[src/rtl/multicycle_control.sv]
// Moore control FSM for a multicycle MIPS-style datapath; outputs decode from state only.
// Optional ADDI path enabled by defining MULTICYCLE_CONTROL_ADDI_EN.
module multicycle_control #(
   parameter int unsigned OPCODE_WIDTH = 6
) (
   input  logic                    clk,
   input  logic                    reset,
   input  logic [OPCODE_WIDTH-1:0] opcode,
   output logic                    PCWrite,
   output logic                    PCWriteCond,
   output logic                    IorD,
   output logic                    MemRead,
   output logic                    MemWrite,
   output logic                    MemtoReg,
   output logic                    IRWrite,
   output logic                    ALUSrcA,
   output logic                    RegWrite,
   output logic                    RegDst,
   output logic [1:0]              PCSource,
   output logic [1:0]              ALUSrcB,
   output logic [1:0]              ALUOp,
   output logic [3:0]              state
);

   typedef enum logic [3:0] {
      StFetch   = 4'd0,
      StDecode  = 4'd1,
      StMemAddr = 4'd2,
      StMemRd   = 4'd3,
      StMemWb   = 4'd4,
      StMemWr   = 4'd5,
      StExec    = 4'd6,
      StAluWb   = 4'd7,
      StBranch  = 4'd8,
      StJump    = 4'd9,
      StAddiEx  = 4'd10,
      StAddiWb  = 4'd11
   } state_e;

   localparam logic [OPCODE_WIDTH-1:0] OpLw   = OPCODE_WIDTH'(6'b100011);
   localparam logic [OPCODE_WIDTH-1:0] OpSw   = OPCODE_WIDTH'(6'b101011);
   localparam logic [OPCODE_WIDTH-1:0] OpR    = OPCODE_WIDTH'(6'b000000);
   localparam logic [OPCODE_WIDTH-1:0] OpBeq  = OPCODE_WIDTH'(6'b000100);
   localparam logic [OPCODE_WIDTH-1:0] OpJ    = OPCODE_WIDTH'(6'b000010);
`ifdef MULTICYCLE_CONTROL_ADDI_EN
   localparam logic [OPCODE_WIDTH-1:0] OpAddi = OPCODE_WIDTH'(6'b001000);
`endif

   state_e state_q, state_d;

   always_ff @(posedge clk or posedge reset) begin
      if (reset) begin
         state_q <= StFetch;
      end else begin
         state_q <= state_d;
      end
   end

   // Opcode is only looked at in DECODE and MEMADDR; unknown opcodes and states fall back to FETCH.
   always_comb begin
      state_d = StFetch;
      case (state_q)
         StFetch:   state_d = StDecode;
         StDecode: begin
            if (opcode == OpLw || opcode == OpSw) state_d = StMemAddr;
            else if (opcode == OpR)               state_d = StExec;
            else if (opcode == OpBeq)             state_d = StBranch;
            else if (opcode == OpJ)               state_d = StJump;
`ifdef MULTICYCLE_CONTROL_ADDI_EN
            else if (opcode == OpAddi)            state_d = StAddiEx;
`endif
            else                                  state_d = StFetch;
         end
         StMemAddr: begin
            if (opcode == OpLw)      state_d = StMemRd;
            else if (opcode == OpSw) state_d = StMemWr;
            else                     state_d = StFetch;
         end
         StMemRd:   state_d = StMemWb;
         StExec:    state_d = StAluWb;
`ifdef MULTICYCLE_CONTROL_ADDI_EN
         StAddiEx:  state_d = StAddiWb;
`endif
         default:   state_d = StFetch;
      endcase
   end

   // Reset gates every output so no write can fire while reset is held.
   always_comb begin
      PCWrite     = 1'b0;
      PCWriteCond = 1'b0;
      IorD        = 1'b0;
      MemRead     = 1'b0;
      MemWrite    = 1'b0;
      MemtoReg    = 1'b0;
      IRWrite     = 1'b0;
      ALUSrcA     = 1'b0;
      RegWrite    = 1'b0;
      RegDst      = 1'b0;
      PCSource    = 2'b00;
      ALUSrcB     = 2'b00;
      ALUOp       = 2'b00;
      if (!reset) begin
         case (state_q)
            StFetch: begin
               MemRead = 1'b1;
               IRWrite = 1'b1;
               ALUSrcB = 2'b01;
               PCWrite = 1'b1;
            end
            StDecode:  ALUSrcB = 2'b11;
            StMemAddr: begin
               ALUSrcA = 1'b1;
               ALUSrcB = 2'b10;
            end
            StMemRd: begin
               MemRead = 1'b1;
               IorD    = 1'b1;
            end
            StMemWb: begin
               RegWrite = 1'b1;
               MemtoReg = 1'b1;
            end
            StMemWr: begin
               MemWrite = 1'b1;
               IorD     = 1'b1;
            end
            StExec: begin
               ALUSrcA = 1'b1;
               ALUOp   = 2'b10;
            end
            StAluWb: begin
               RegWrite = 1'b1;
               RegDst   = 1'b1;
            end
            StBranch: begin
               ALUSrcA     = 1'b1;
               ALUOp       = 2'b01;
               PCWriteCond = 1'b1;
               PCSource    = 2'b01;
            end
            StJump: begin
               PCWrite  = 1'b1;
               PCSource = 2'b10;
            end
`ifdef MULTICYCLE_CONTROL_ADDI_EN
            StAddiEx: begin
               ALUSrcA = 1'b1;
               ALUSrcB = 2'b10;
            end
            StAddiWb:  RegWrite = 1'b1;
`endif
            default: ;
         endcase
      end
   end

   assign state = state_q;

endmodule

[config.mk]
export PLATFORM = asap7
export DESIGN_NAME = multicycle_control
export DESIGN_NICKNAME = d
export VERILOG_FILES = /design/src/rtl/multicycle_control.sv
export SDC_FILE = /design/constraint.sdc
export NUM_CORES = 1
export LEC_CHECK = 0
export ABC_AREA = 1
export BUFFER_PORTS_ARGS = -buffer_cell BUFx2_ASAP7_75t_R
export CAP_MARGIN = 20
export CORE_MARGIN = 1.5
export CORE_UTILIZATION = 40
export CORNER = WC
export CTS_BUF_LIST = BUFx8_ASAP7_75t_R
export DETAILED_ROUTE_END_ITERATION = 16
export GPL_TIMING_DRIVEN = 1
export PLACE_DENSITY_LB_ADDON = 0.3
export SLEW_MARGIN = 20
export SYNTH_ARGS = -nofsm -noshare
export SYNTH_HDL_FRONTEND = slang
export SYNTH_SLANG_ARGS = --single-unit
export TNS_END_PERCENT = 1
[constraint.sdc]
# times in ps, capacitances in fF
create_clock -name clk -period 790 [get_ports clk]
set_input_delay 79 -clock clk [delete_from_list [all_inputs] [get_ports clk]]
set_output_delay 79 -clock clk [all_outputs]
set_load 1 [all_outputs]
; ---- After elaboration in Yosys (flattened, before gate mapping)
; Cells that the tools add are included.
[word_totals]
inputBits = 8
regBits = 4
elab_cells = 55
out_inout_bits = 20
[classes]
reduce_logical = 8
eq_ne = 13
n_mux = 33
[ops]
columns = op, n
row1 = $mux 1, 20
row2 = $pmux 4 s5, 1
row3 = $eq 4x3->1 const B, 4
row4 = $mux 4, 4
row5 = $eq 6x6->1 const B, 2
row6 = $eq 4x2->1 const B, 2
row7 = $eq 4x4->1 const B, 2
row8 = $pmux 2 s2, 2
row9 = $reduce_or 2->1, 4
row10 = $eq 6x2->1 const B, 1
row11 = $eq 6x3->1 const B, 1
row12 = $logic_not 6->1, 1
row13 = $mux 2, 3
row14 = $mux 3, 2
row15 = $pmux 2 s3, 1
row16 = $eq 4x1->1 const B, 1
row17 = $logic_not 4->1, 1
row18 = $reduce_or 3->1, 1
row19 = $logic_or 1x1->1, 1

; ---- Depth between registers and ports, before layout
; Gate-level depths: netlist (run 1).
[logic_depth]
ltp_word = 6
depth_mapped = 6
mapped_depth_nobuf = 5

; ---- Worst setup path before layout (run 1)
; Ideal clock, no wire load.
[synth_path]
kind = register to output
start = register state_q[2] (netlist: state[2])
end = output port ALUOp[0]
t_required_ps = 711.0
n_path_buf = 1
slack_ps = 438.7
stages_incl_launch_ff = 5
arrival_ps = 272.3
cell_sequence = DFFASRHQNx1 INVx4 OR3x1 NOR2x2 BUFx2
[synth_between]
elab_chain_cells = 3
elab_cells_between_ends = 4
cone_classes = eq/ne (2) / mux (2)
[synth_lines]
columns = item, line_no
row1 = from (decl), 49  ; state_e state_q, state_d;
row2 = from (signal assigned), 53  ; state_q <= StFetch;
row3 = from (signal assigned), 55  ; state_q <= state_d;
row4 = $eq 4x4->1 or $eq 4x3->1 (tied branches), 104  ; case (state_q)
row5 = $pmux 2 s2 *, 104
row6 = $mux 2 *, 103  ; if (!reset) begin
row7 = to (decl), 21  ; output logic [1:0] ALUOp,
; Every way passes the cells marked *; elsewhere a longest branch is shown, timed or not.

; ---- Final worst setup path (run 1)
[layout_path]
start = register state_q[0] (netlist: state[0])
end = output port IorD
[layout_between]
elab_chain_cells = 4
elab_cells_between_ends = 5
cone_classes = eq/ne (2) / mux (2) / reduce/logical (1)
[layout_lines]
columns = item, line_no
row1 = $eq 4x2->1 or $eq 4x3->1 (tied branches), 104
row2 = $reduce_or 2->1 (no source line) *, n/a
row3 = $mux 1 *, 104
row4 = $mux 1 *, 103
row5 = to (decl), 11  ; output logic IorD,
; Marked as above.

==> metrics.md, run 1 <==
| Metric | Value |
|---|---|
| P&R area growth vs syn | `31.7%` |
| Slew Viols, Final | `0` |
| Total buffers and inverters traversed by the critical path | `3` |
| Fin util | `0.579` |
| Proportion of layout cells with a drive suffix above 1 | `0.500` |
| Worst-path cell chain | `INVx8, NAND2x2, INVx1, AND2x4, AO21x2, BUFx2` |
| Detailed Routing Iterations Pass 1 | `2` |
| Resized Gates After CTS | `0` |
| Maximum VDD drop | `1.33 mV` |
| P per Cell Area | `3130 nW/um2` |
| Die area | `59.2 um2` |
| Clock power frac | `0.332` |
| Rows | `16` |
| Max reg flops | `4` |
| RSZ-0062 raised after global routing | `false` |
| Seq/Total Area, Yosys | `0.172` |
| Clock Tree Root | `BUFx8` |
| Startpoint type of the worst setup path | `flop` |
| Most numerous cell in the Yosys netlist | `NOR2x1` |
| Synth area leaders | `DFFASRHQNx1 (17%), NOR2x1 (11%), NAND3x1 (7.3%), NAND2x1 (6.9%), NAND3x2 (6.6%)` |
| Vias per std cell | `4.77` |
| Leakage power | `0.150 uW` |
| Final Hold Viols | `0` |
| Hold-fix buffers, CTS | `0` |
| Chip height | `7.70 um` |
| Clock Path Buffers | `2` |
| Syn Std Cell Area | `8.82 um2` |
| Comb power frac | `0.468` |
| Flop pwr share | `0.200` |
| Asr flop ratio synth | `1.00` |
| Final Skew | `0.742 ps` |
| Wire per inst | `1.27 um` |
| Syn Inst Count | `72` |
| Clock Latency Late Sink | `57 ps` |
| WL M2 | `60 um` |
| First-pass GRT wire length | `274 um` |
| Buffers on Ports | `27` |
| M3 WL post-DR | `78 um` |
| Antenna viol nets, final | `0` |
| Internal power | `21.5 uW` |
| Max FO, Critical Path | `6` |
| Crit-path slowest cell | `DFFASRHQNx1` |
| Wire length on M4 | `18 um` |
| Synth area leader | `DFFASRHQNx1` |
| Class of the worst hold path | `input port to async pin` |
| Clock slew at reported path FFs | `13 ps` |
| Filler instances | `120` |
| Global Route Usage Sum | `0.0364` |
| #FFs+latches synth | `4` |
| Number of synthesis warnings | `1` |
| Sw frac | `0.406` |
| CTS tree | `done` |
| Fmax | `2080 MHz` |
| GP Congestion | `0.479` |
| Fin crit period | `482 ps` |
| Synth cell count leaders | `NOR2x1 (11), NAND2x1 (7), AND3x1 (6), INVx1 (6), AND2x2 (5)` |
| Final Setup Violations | `0` |
| Req. time, crit path | `711 ps` |
| Seq. cell area | `1.52 um2` |
| Cell variety after synth | `23` |
| Final net count | `110` |
| DRC | `0` |
| Starting Density | `0.440` |
| Maxcap violations | `0` |
| CP Class | `flop to output pin` |
| Top Ports | `28` |
| Worst path arrival time | `403 ps` |
| Worst setup EP type | `output pin` |
| Clk sinks | `4` |
| Sum Neg Setup Slack | `0 ps` |
| Die W | `7.70 um` |
| Top FF cell, synth | `DFFASRHQNx1` |
| Multi-input logic area | `5.86 um2` |
| Routed Wire Length | `167 um` |
| Largest net degree at the start of global routing | `11` |
| Fin crit share | `0.610` |
| Crit path max-delay family | `flip-flops` |
| HPWL after detailed placement | `155 um` |
| Post-CTS Setup Inserts | `0` |
| Vias in the first global route | `653` |
| DR iter-0 viols | `6` |
| Routed vias | `629` |
| Worst Tran Pin Value | `167 ps` |
| Slowest stage delay, CP | `151 ps` |
| Post-synth top area share | `0.172` |
| H-tree depth | `1` |
| Antenna Cells | `0` |
| Status | `finished clean` |
| Core Area | `20.1 um2` |
| Mapped Avg Cell Area | `0.123 um2` |
| Net switching power | `14.8 uW` |
| TritonCTS Buffers | `3` |
| Total gr overflow | `0` |
| Relative slew slack | `0.478` |
-- kinds of logic (layout without fill, tap and decap cells) --
logic type | count (synthesis) | count (layout) | share of synthesized area
compound gates | 8 | 8 | 0.101
other cells | 1 | 4 | 0.00496
flops | 4 | 4 | 0.172
buf+inv | 15 | 40 | 0.159
simple gates | 44 | 44 | 0.564
-- placed cells by master (no fill, tap or decap), drive strengths merged --
cell type and n:
AND2 6, AND3 6, AO21 3, AOI21 3, BUF 30, DFFASRHQN 4, INV 10, NAND2 9
NAND3 6, NOR2 14, NOR3 1, OAI21 2, OR3 2, TIEHI 4
-- layout make-up --
cell class / instances / share of cell area
inverter: 10 / 0.0552
sequential: 4 / 0.130
tap: 32 / 0.0803
clock buffer: 3 / 0.0452
timing repair buffer: 27 / 0.169
tie: 4 / 0.0151
multi-input combinational: 52 / 0.504
-- metrics by stage --
step	hold slack, ps	total power (uW)	worst slack [ps]	instances	cell area, um2
after floorplan	63.1	23.0	439	75	8.95
after global placement	102	24.5	374	129	11.1
after detailed placement	101	24.8	368	129	11.1
after CTS	42.1	36.8	306	132	11.6
after global routing	44.1	37.9	297	132	11.6
final	42.0	36.4	308	132	11.6
-- worst paths after layout --
kind	start	endpoint	slack (ps)	cells after the start
setup reg to reg	state[0]	state[0]	455	5
max in group asynchronous	reset	state[1]	731	2
hold / removal	reset	state[0]	42	2
hold reg to reg	state[2]	state[0]	180	3
setup / recovery	state[0]	IorD	308	6
min in group clk	opcode[4]	state[3]	66	3
-- layer usage --
layer,vias up,share of wire,global-route usage
M7,-,0,0
M6,0,0,0
M5,0,0.054,0.0187
M4,13,0.11,0.0191
M3,42,0.47,0.0737
M2,301,0.36,0.0659
M1,273,-,-
-- power groups by stage --
stage / Combinational [uW] / Sequential (uW) / Clock [uW]
after floorplan: 17.9 / 5.14 / 0
after global placement: 17.2 / 7.30 / 0
after detailed placement: 17.4 / 7.38 / 0
after CTS: 17.4 / 7.32 / 12.1
after global routing: 18.1 / 7.38 / 12.4
final: 17.0 / 7.30 / 12.1
Note: power is estimated with default switching activity, not from simulation.
==> inputs of run 2 (changes only) <==
==> constraint.sdc (replaced) <==
# times in ps, capacitances in fF
create_clock -name clk -period 440 [get_ports clk]
set_input_delay 44 -clock clk [delete_from_list [all_inputs] [get_ports clk]]
set_output_delay 44 -clock clk [all_outputs]
set_load 1 [all_outputs]
==> run 2 against run 1 <==
First-iteration DRC count rose by 120%. Largest power group unchanged. Final area rose by 3.1%. Utilization rose by 1.8 points. Cell count rose by 2.3%. Worst setup slack got worse by 280 ps. Non-clock buffer count rose by 3. Worst hold slack got worse by 35 ps. Global-route usage rose by 0.097 points. Clock-buffer cell count did not move. Critical endpoint is now ALUOp[1]. Critical path type unchanged. Sequential power rose by 21%. Clock skew rose by 0.11 ps.
==> metrics.md, run 2 (synthesized netlist as in run 1, its figures left out) <==
| Metric | Value |
|---|---|
| GP Congestion | `0.480 (+0.27%)` |
| Clock slew at reported path FFs | `13 ps (about the same)` |
| Placed insts | `129 (unchanged)` |
| Worst R2R End | `state[2]` |
| Maximum VDD drop | `2.31 mV (+73%)` |
| Starting Density | `0.440 (unchanged)` |
| Wire per inst | `1.26 um (-0.47%)` |
| Overall Power | `68.9 uW (+89%)` |
| Die W | `7.70 um (unchanged)` |
| Worst-path cell chain | `NAND3x2, NOR2x1, AND2x2, BUFx2` |
| Internal power | `41.2 uW (+92%)` |
| Leakage power | `0.159 uW (+5.4%)` |
| Final Hold Viols | `0 (unchanged)` |
| Global Route Usage Sum | `0.0374 (+0.000969)` |
| Most frequent cells in the layout | `BUFx2 (28), NOR2x1 (11), NAND2x1 (7)` |
| Die area | `59.2 um2 (unchanged)` |
| Comb power frac | `0.557 (+0.089)` |
| P per Cell Area | `5750 nW/um2 (+84%)` |
| Req. time, crit path | `396 ps (-315 ps)` |
| Clk sinks | `4 (unchanged)` |
| Sw frac | `0.399 (-0.00655)` |
| Routed vias | `660 (+4.9%)` |
| Crit-path slowest cell | `DFFASRHQNx1` |
| H-tree depth | `1 (unchanged)` |
| Clock Path Buffers | `2 (unchanged)` |
| Max FO, Critical Path | `7 (+1)` |
| Worst path arrival time | `369 ps (-34 ps)` |
| Antenna Cells | `0 (unchanged)` |
| Reg-to-Reg Start | `state[0]` |
| CP Depth | `4 (-2)` |
| Top Ports | `28 (unchanged)` |
| Buffers on Ports | `27 (unchanged)` |
| Relative slew slack | `0.557 (+0.0795)` |
| Chip height | `7.70 um (unchanged)` |
| HPWL after detailed placement | `156 um (+0.19%)` |
| Crit path max-delay family | `flip-flops` |
| Net switching power | `27.5 uW (+86%)` |
| Clock power frac | `0.315 (-0.017)` |
| Status | `finished clean` |
| Worst Tran Pin Value | `142 ps (-25.4 ps)` |
| Final Setup Violations | `0 (unchanged)` |
| CP startpoint | `state[3]` |
| Proportion of layout cells with a drive suffix above 1 | `0.515 (+0.0146)` |
| Clock Tree Root | `BUFx8` |
| Fin crit share | `0.939` |
| DR iter-0 viols | `13 (+7)` |
| Core Area | `20.1 um2 (unchanged)` |
| Fmax | `2420 MHz` |
| Register-to-Register Path Depth | `6 (+1)` |
| First-pass GRT wire length | `283 um (+3.3%)` |
| Detailed Routing Iterations Pass 1 | `2 (unchanged)` |
| Final Skew | `0.855 ps (+0.113 ps)` |
| Fin crit period | `413 ps` |
| Startpoint type of the worst setup path | `flop` |
| TritonCTS Buffers | `3 (unchanged)` |
| Total gr overflow | `0 (unchanged)` |
| CTS tree | `done` |
| Worst Setup EP | `ALUOp[1]` |
| Largest net degree at the start of global routing | `11 (unchanged)` |
| Total buffers and inverters traversed by the critical path | `1 (-2)` |
| Filler instances | `116 (-3.3%)` |
| Antenna viol nets, final | `0 (unchanged)` |
| Hold-fix buffers, CTS | `0 (unchanged)` |
| Resized Gates After CTS | `0 (unchanged)` |
| Finished Layout Cells | `135 (+2.3%)` |
| RSZ-0062 raised after global routing | `false` |
| Sum Neg Setup Slack | `0 ps (unchanged)` |
| CP Class | `flop to output pin` |
| P&R area growth vs syn | `35.9%` |
| Rows | `16 (unchanged)` |
| FF-to-FF setup slack | `124 ps (-331 ps)` |
| Final net count | `113 (+2.7%)` |
| Max reg flops | `4 (unchanged)` |
| DRC | `0 (unchanged)` |
| Slowest stage delay, CP | `141 ps (-11 ps)` |
| Vias in the first global route | `647 (-0.92%)` |
| Flop pwr share | `0.128 (-0.072)` |
| Maxcap violations | `0 (unchanged)` |
| Class of the worst hold path | `input port to async pin` |
| Vias per std cell | `4.89 (+2.6%)` |
| Clock Latency Late Sink | `57 ps (about the same)` |
| Routed Wire Length | `170 um (+1.8%)` |
| Slew Viols, Final | `0 (unchanged)` |
| Worst setup EP type | `output pin` |
| Commonest non-fill, non-tap cell in the layout | `BUFx2` |
-- run 2: what timing repair did --
item,CTS,global route
setup buffers,2,1
hold endpoints to repair,0,0
setup endpoints to repair,2,1
-- run 2: metal layers --
metal  wire length (um)  vias to the layer above  part of all wire  GRT usage
M1                    -                      279                 -          -
M2                   62                      330              0.36     0.0708
M3                   81                       37              0.48     0.0753
M4                   14                       14             0.082     0.0148
M5                   12                        0             0.071     0.0208
M6                    0                        0                 0          0
M7                    0                        -                 0          0
-- run 2: metrics by stage --
stage	util	area (um2)	hold WS (ps)	worst slack, ps
2_1_floorplan	-	8.95	28.1	124
3_3_place_gp	0.553	11.1	66.7	58.9
3_5_place_dp	0.553	11.1	66.2	55.5
4_1_cts	0.590	11.8	6.86	8.56
5_1_grt	0.597	12.0	8.32	13.5
6_report	0.597	12.0	6.56	26.7
-- run 2: worst min-delay path by stage --
stage           from       end  slack, ps
2_1_floorplan  reset  state[0]         28
3_3_place_gp   reset  state[0]         67
3_5_place_dp   reset  state[0]         66
4_1_cts        reset  state[0]          7
5_1_grt        reset  state[0]          8
6_report       reset  state[0]          7
-- run 2: layout make-up --
cell class | instances | area, um2 | area share
Clock buffer | 3 | 0.525 | 0.0438
Inverter | 10 | 0.642 | 0.0535
Multi-Input combinational cell | 52 | 5.86 | 0.489
Sequential cell | 4 | 1.52 | 0.127
Tap cell | 32 | 0.933 | 0.0779
Tie cell | 4 | 0.175 | 0.0146
Timing Repair Buffer | 30 | 2.33 | 0.195
-- run 2: power by group through the flow --
stage	Combinational [uW]	Clock (uW)	Sequential (uW)
after floorplan	32.0	0	9.22
after global placement	30.8	0	13.1
after detailed placement	31.0	0	13.2
after CTS	38.4	21.8	9.03
after global routing	40.6	22.5	8.86
final	38.4	21.7	8.83
==> inputs of run 3 (changes only) <==
--- a/config.mk
+++ b/config.mk
@@ -8,11 +8,13 @@
 export ABC_AREA = 1
 export BUFFER_PORTS_ARGS = -buffer_cell BUFx2_ASAP7_75t_R
 export CAP_MARGIN = 20
+export CORE_ASPECT_RATIO = 0.75
 export CORE_MARGIN = 1.5
 export CORE_UTILIZATION = 40
 export CORNER = WC
 export CTS_BUF_LIST = BUFx8_ASAP7_75t_R
 export DETAILED_ROUTE_END_ITERATION = 16
+export GPL_ROUTABILITY_DRIVEN = 0
 export GPL_TIMING_DRIVEN = 1
 export PLACE_DENSITY_LB_ADDON = 0.3
 export SLEW_MARGIN = 20
==> run 3 against run 2 <==
Worst hold slack improved by 0.19 ps. Clock skew rose by 0.095 ps. Critical path depth did not move. Clock-buffer cell count did not move. Critical path type unchanged. Highest routed layer unchanged. Sequential share of layout area rose by 0.11 points. Critical endpoint unchanged.
==> metrics.md, run 3 (synthesized netlist as in run 1, its figures left out) <==
| Metric | Value |
|---|---|
| Status | `finished clean` |
| Cell area after layout | `11.9 um2 (-0.85%)` |
| Clock Latency Late Sink | `57 ps (about the same)` |
| Detailed Routing Iterations Pass 1 | `2 (unchanged)` |
| Worst setup EP type | `output pin` |
| Routed vias | `663 (+0.45%)` |
| Core Area | `20.4 um2 (+1.7%)` |
| Wire per inst | `1.33 um (+5.9%)` |
| Routed Wire Length | `176 um (+3.5%)` |
| Fmax | `2400 MHz (-0.76%)` |
| Wire length on M4 | `16 um (+14%)` |
| Total gr overflow | `0 (unchanged)` |
| P&R area growth vs syn | `34.7%` |
| WL M2 | `64 um (+3.2%)` |
| Relative slew slack | `0.547 (-0.0105)` |
| Req. time, crit path | `396 ps (about the same)` |
| Max reg flops | `4 (unchanged)` |
| Antenna viol nets, final | `0 (unchanged)` |
| Vias per std cell | `5.02 (+2.7%)` |
| FF-to-FF setup slack | `118 ps (-7 ps)` |
| Final Setup Violations | `0 (unchanged)` |
| Final net count | `114 (+0.88%)` |
| Worst R2R End | `state[2]` |
| Top Ports | `28 (unchanged)` |
| H-tree depth | `1 (unchanged)` |
| Worst Tran Pin Value | `145 ps (+3.36 ps)` |
| First-pass GRT wire length | `293 um (+3.5%)` |
| Largest net degree at the start of global routing | `11 (unchanged)` |
| Die area | `59.5 um2 (+0.52%)` |
| Worst path arrival time | `372 ps (+3 ps)` |
| Proportion of layout cells with a drive suffix above 1 | `0.519 (+0.00467)` |
| Commonest non-fill, non-tap cell in the layout | `BUFx2` |
| RSZ-0062 raised after global routing | `false` |
| Fin crit share | `0.946 (+0.00715)` |
| CP Class | `flop to output pin` |
| Clock Path Buffers | `2 (unchanged)` |
| Final Hold Viols | `0 (unchanged)` |
| Die W | `8.42 um (+9.4%)` |
| Starting Density | `0.432 (-0.00754)` |
| Clock slew at reported path FFs | `13 ps (about the same)` |
| CTS tree | `done` |
| DR iter-0 viols | `2 (-11)` |
| Maximum VDD drop | `3.15 mV (+36%)` |
| Placed Area | `11.1 um2 (-0.39%)` |
| Buffers on Ports | `27 (unchanged)` |
| Leakage power | `0.158 uW (-0.29%)` |
| Vias in the first global route | `683 (+5.6%)` |
| Fin crit period | `416 ps (+3.15 ps)` |
| Register-to-Register Path Depth | `6 (unchanged)` |
| Reg-to-Reg Start | `state[0]` |
| Most frequent cells in the layout | `BUFx2 (29), NOR2x1 (11), NAND2x1 (7)` |
| Sum Neg Setup Slack | `0 ps (unchanged)` |
| Final Skew | `0.949 ps (+0.0947 ps)` |
| HPWL after detailed placement | `157 um (+1.0%)` |
| Max FO, Critical Path | `7 (unchanged)` |
| Slew Viols, Final | `0 (unchanged)` |
| Pre-CTS WS | `60.5 ps (+5.04 ps)` |
| P per Cell Area | `5810 nW/um2 (+1.0%)` |
| Final setup margin | `23.6 ps (-3.15 ps)` |
| Global Route Usage Sum | `0.0396 (+0.00224)` |
| DRC | `0 (unchanged)` |
| Clk sinks | `4 (unchanged)` |
| Antenna Cells | `0 (unchanged)` |
| Fin util | `0.582 (-0.0152)` |
| M3 WL post-DR | `81 um (unchanged)` |
| Chip height | `7.07 um (-8.2%)` |
| Clock Tree Root | `BUFx8` |
| Class of the worst hold path | `input port to async pin` |
| TritonCTS Buffers | `3 (unchanged)` |
| Rows | `14 (-2)` |
| Maxcap violations | `0 (unchanged)` |
| Startpoint type of the worst setup path | `flop` |
| Hold-fix buffers, CTS | `0 (unchanged)` |
run 3: repair_timing:
action,4_1_cts,5_1_grt
setup buffers,2,1
pin swaps,0,0
endpoints found under the setup margin,1,1
resized for setup,0,0
run 3: worst max-delay path: stages, from the launching register on:
cell,delay (ps)
DFFASRHQNx1,142
NAND3x2,56
NOR2x1,41
AND2x2,45
BUFx2,30
run 3: stage by stage:
| step | std cells | power (uW) | hold slack [ps] |
|---|---|---|---|
| 3_5_place_dp | 126 | 45.3 | 66.0 |
| 6_report | 132 | 69.0 | 6.75 |
| 2_1_floorplan | 75 | 41.2 | 28.1 |
| 5_1_grt | 132 | 71.6 | 8.60 |
| 4_1_cts | 131 | 69.2 | 6.78 |
| 3_3_place_gp | 126 | 44.9 | 65.7 |
run 3: how the worst max path moves through the flow:
stage	start	endpoint	cells after the start
floorplan	state[2]	ALUOp[0]	4
global placement	state[0]	IorD	5
detailed placement	state[0]	IorD	5
CTS	state[1]	IorD	5
global route	state[3]	ALUOp[1]	4
finish	state[3]	ALUOp[1]	4
run 3: area by class of cell:
type                            instances  area [um2]
Clock buffer                            3       0.525
Fill cell                             108        8.53
Sequential cell                         4        1.52
Multi-Input combinational cell         52        5.86
Timing Repair Buffer                   31        2.35
Inverter                               10       0.642
Tap cell                               28       0.816
Tie cell                                4       0.175
run 3: layer usage:
| layer | up-vias | global-route usage | part of all wire |
|---|---|---|---|
| M1 | 281 | - | - |
| M2 | 324 | 0.0781 | 0.36 |
| M3 | 38 | 0.0707 | 0.46 |
| M4 | 20 | 0.0176 | 0.091 |
| M5 | 0 | 0.0298 | 0.074 |
| M6 | 0 | 0 | 0 |
| M7 | - | 0 | 0 |
run 3: power by group:
part	total [uW]	switching, uW	internal, uW
clock network	21.9	3.91	18.0
registers	8.91	1.11	7.79
logic	38.3	22.8	15.3
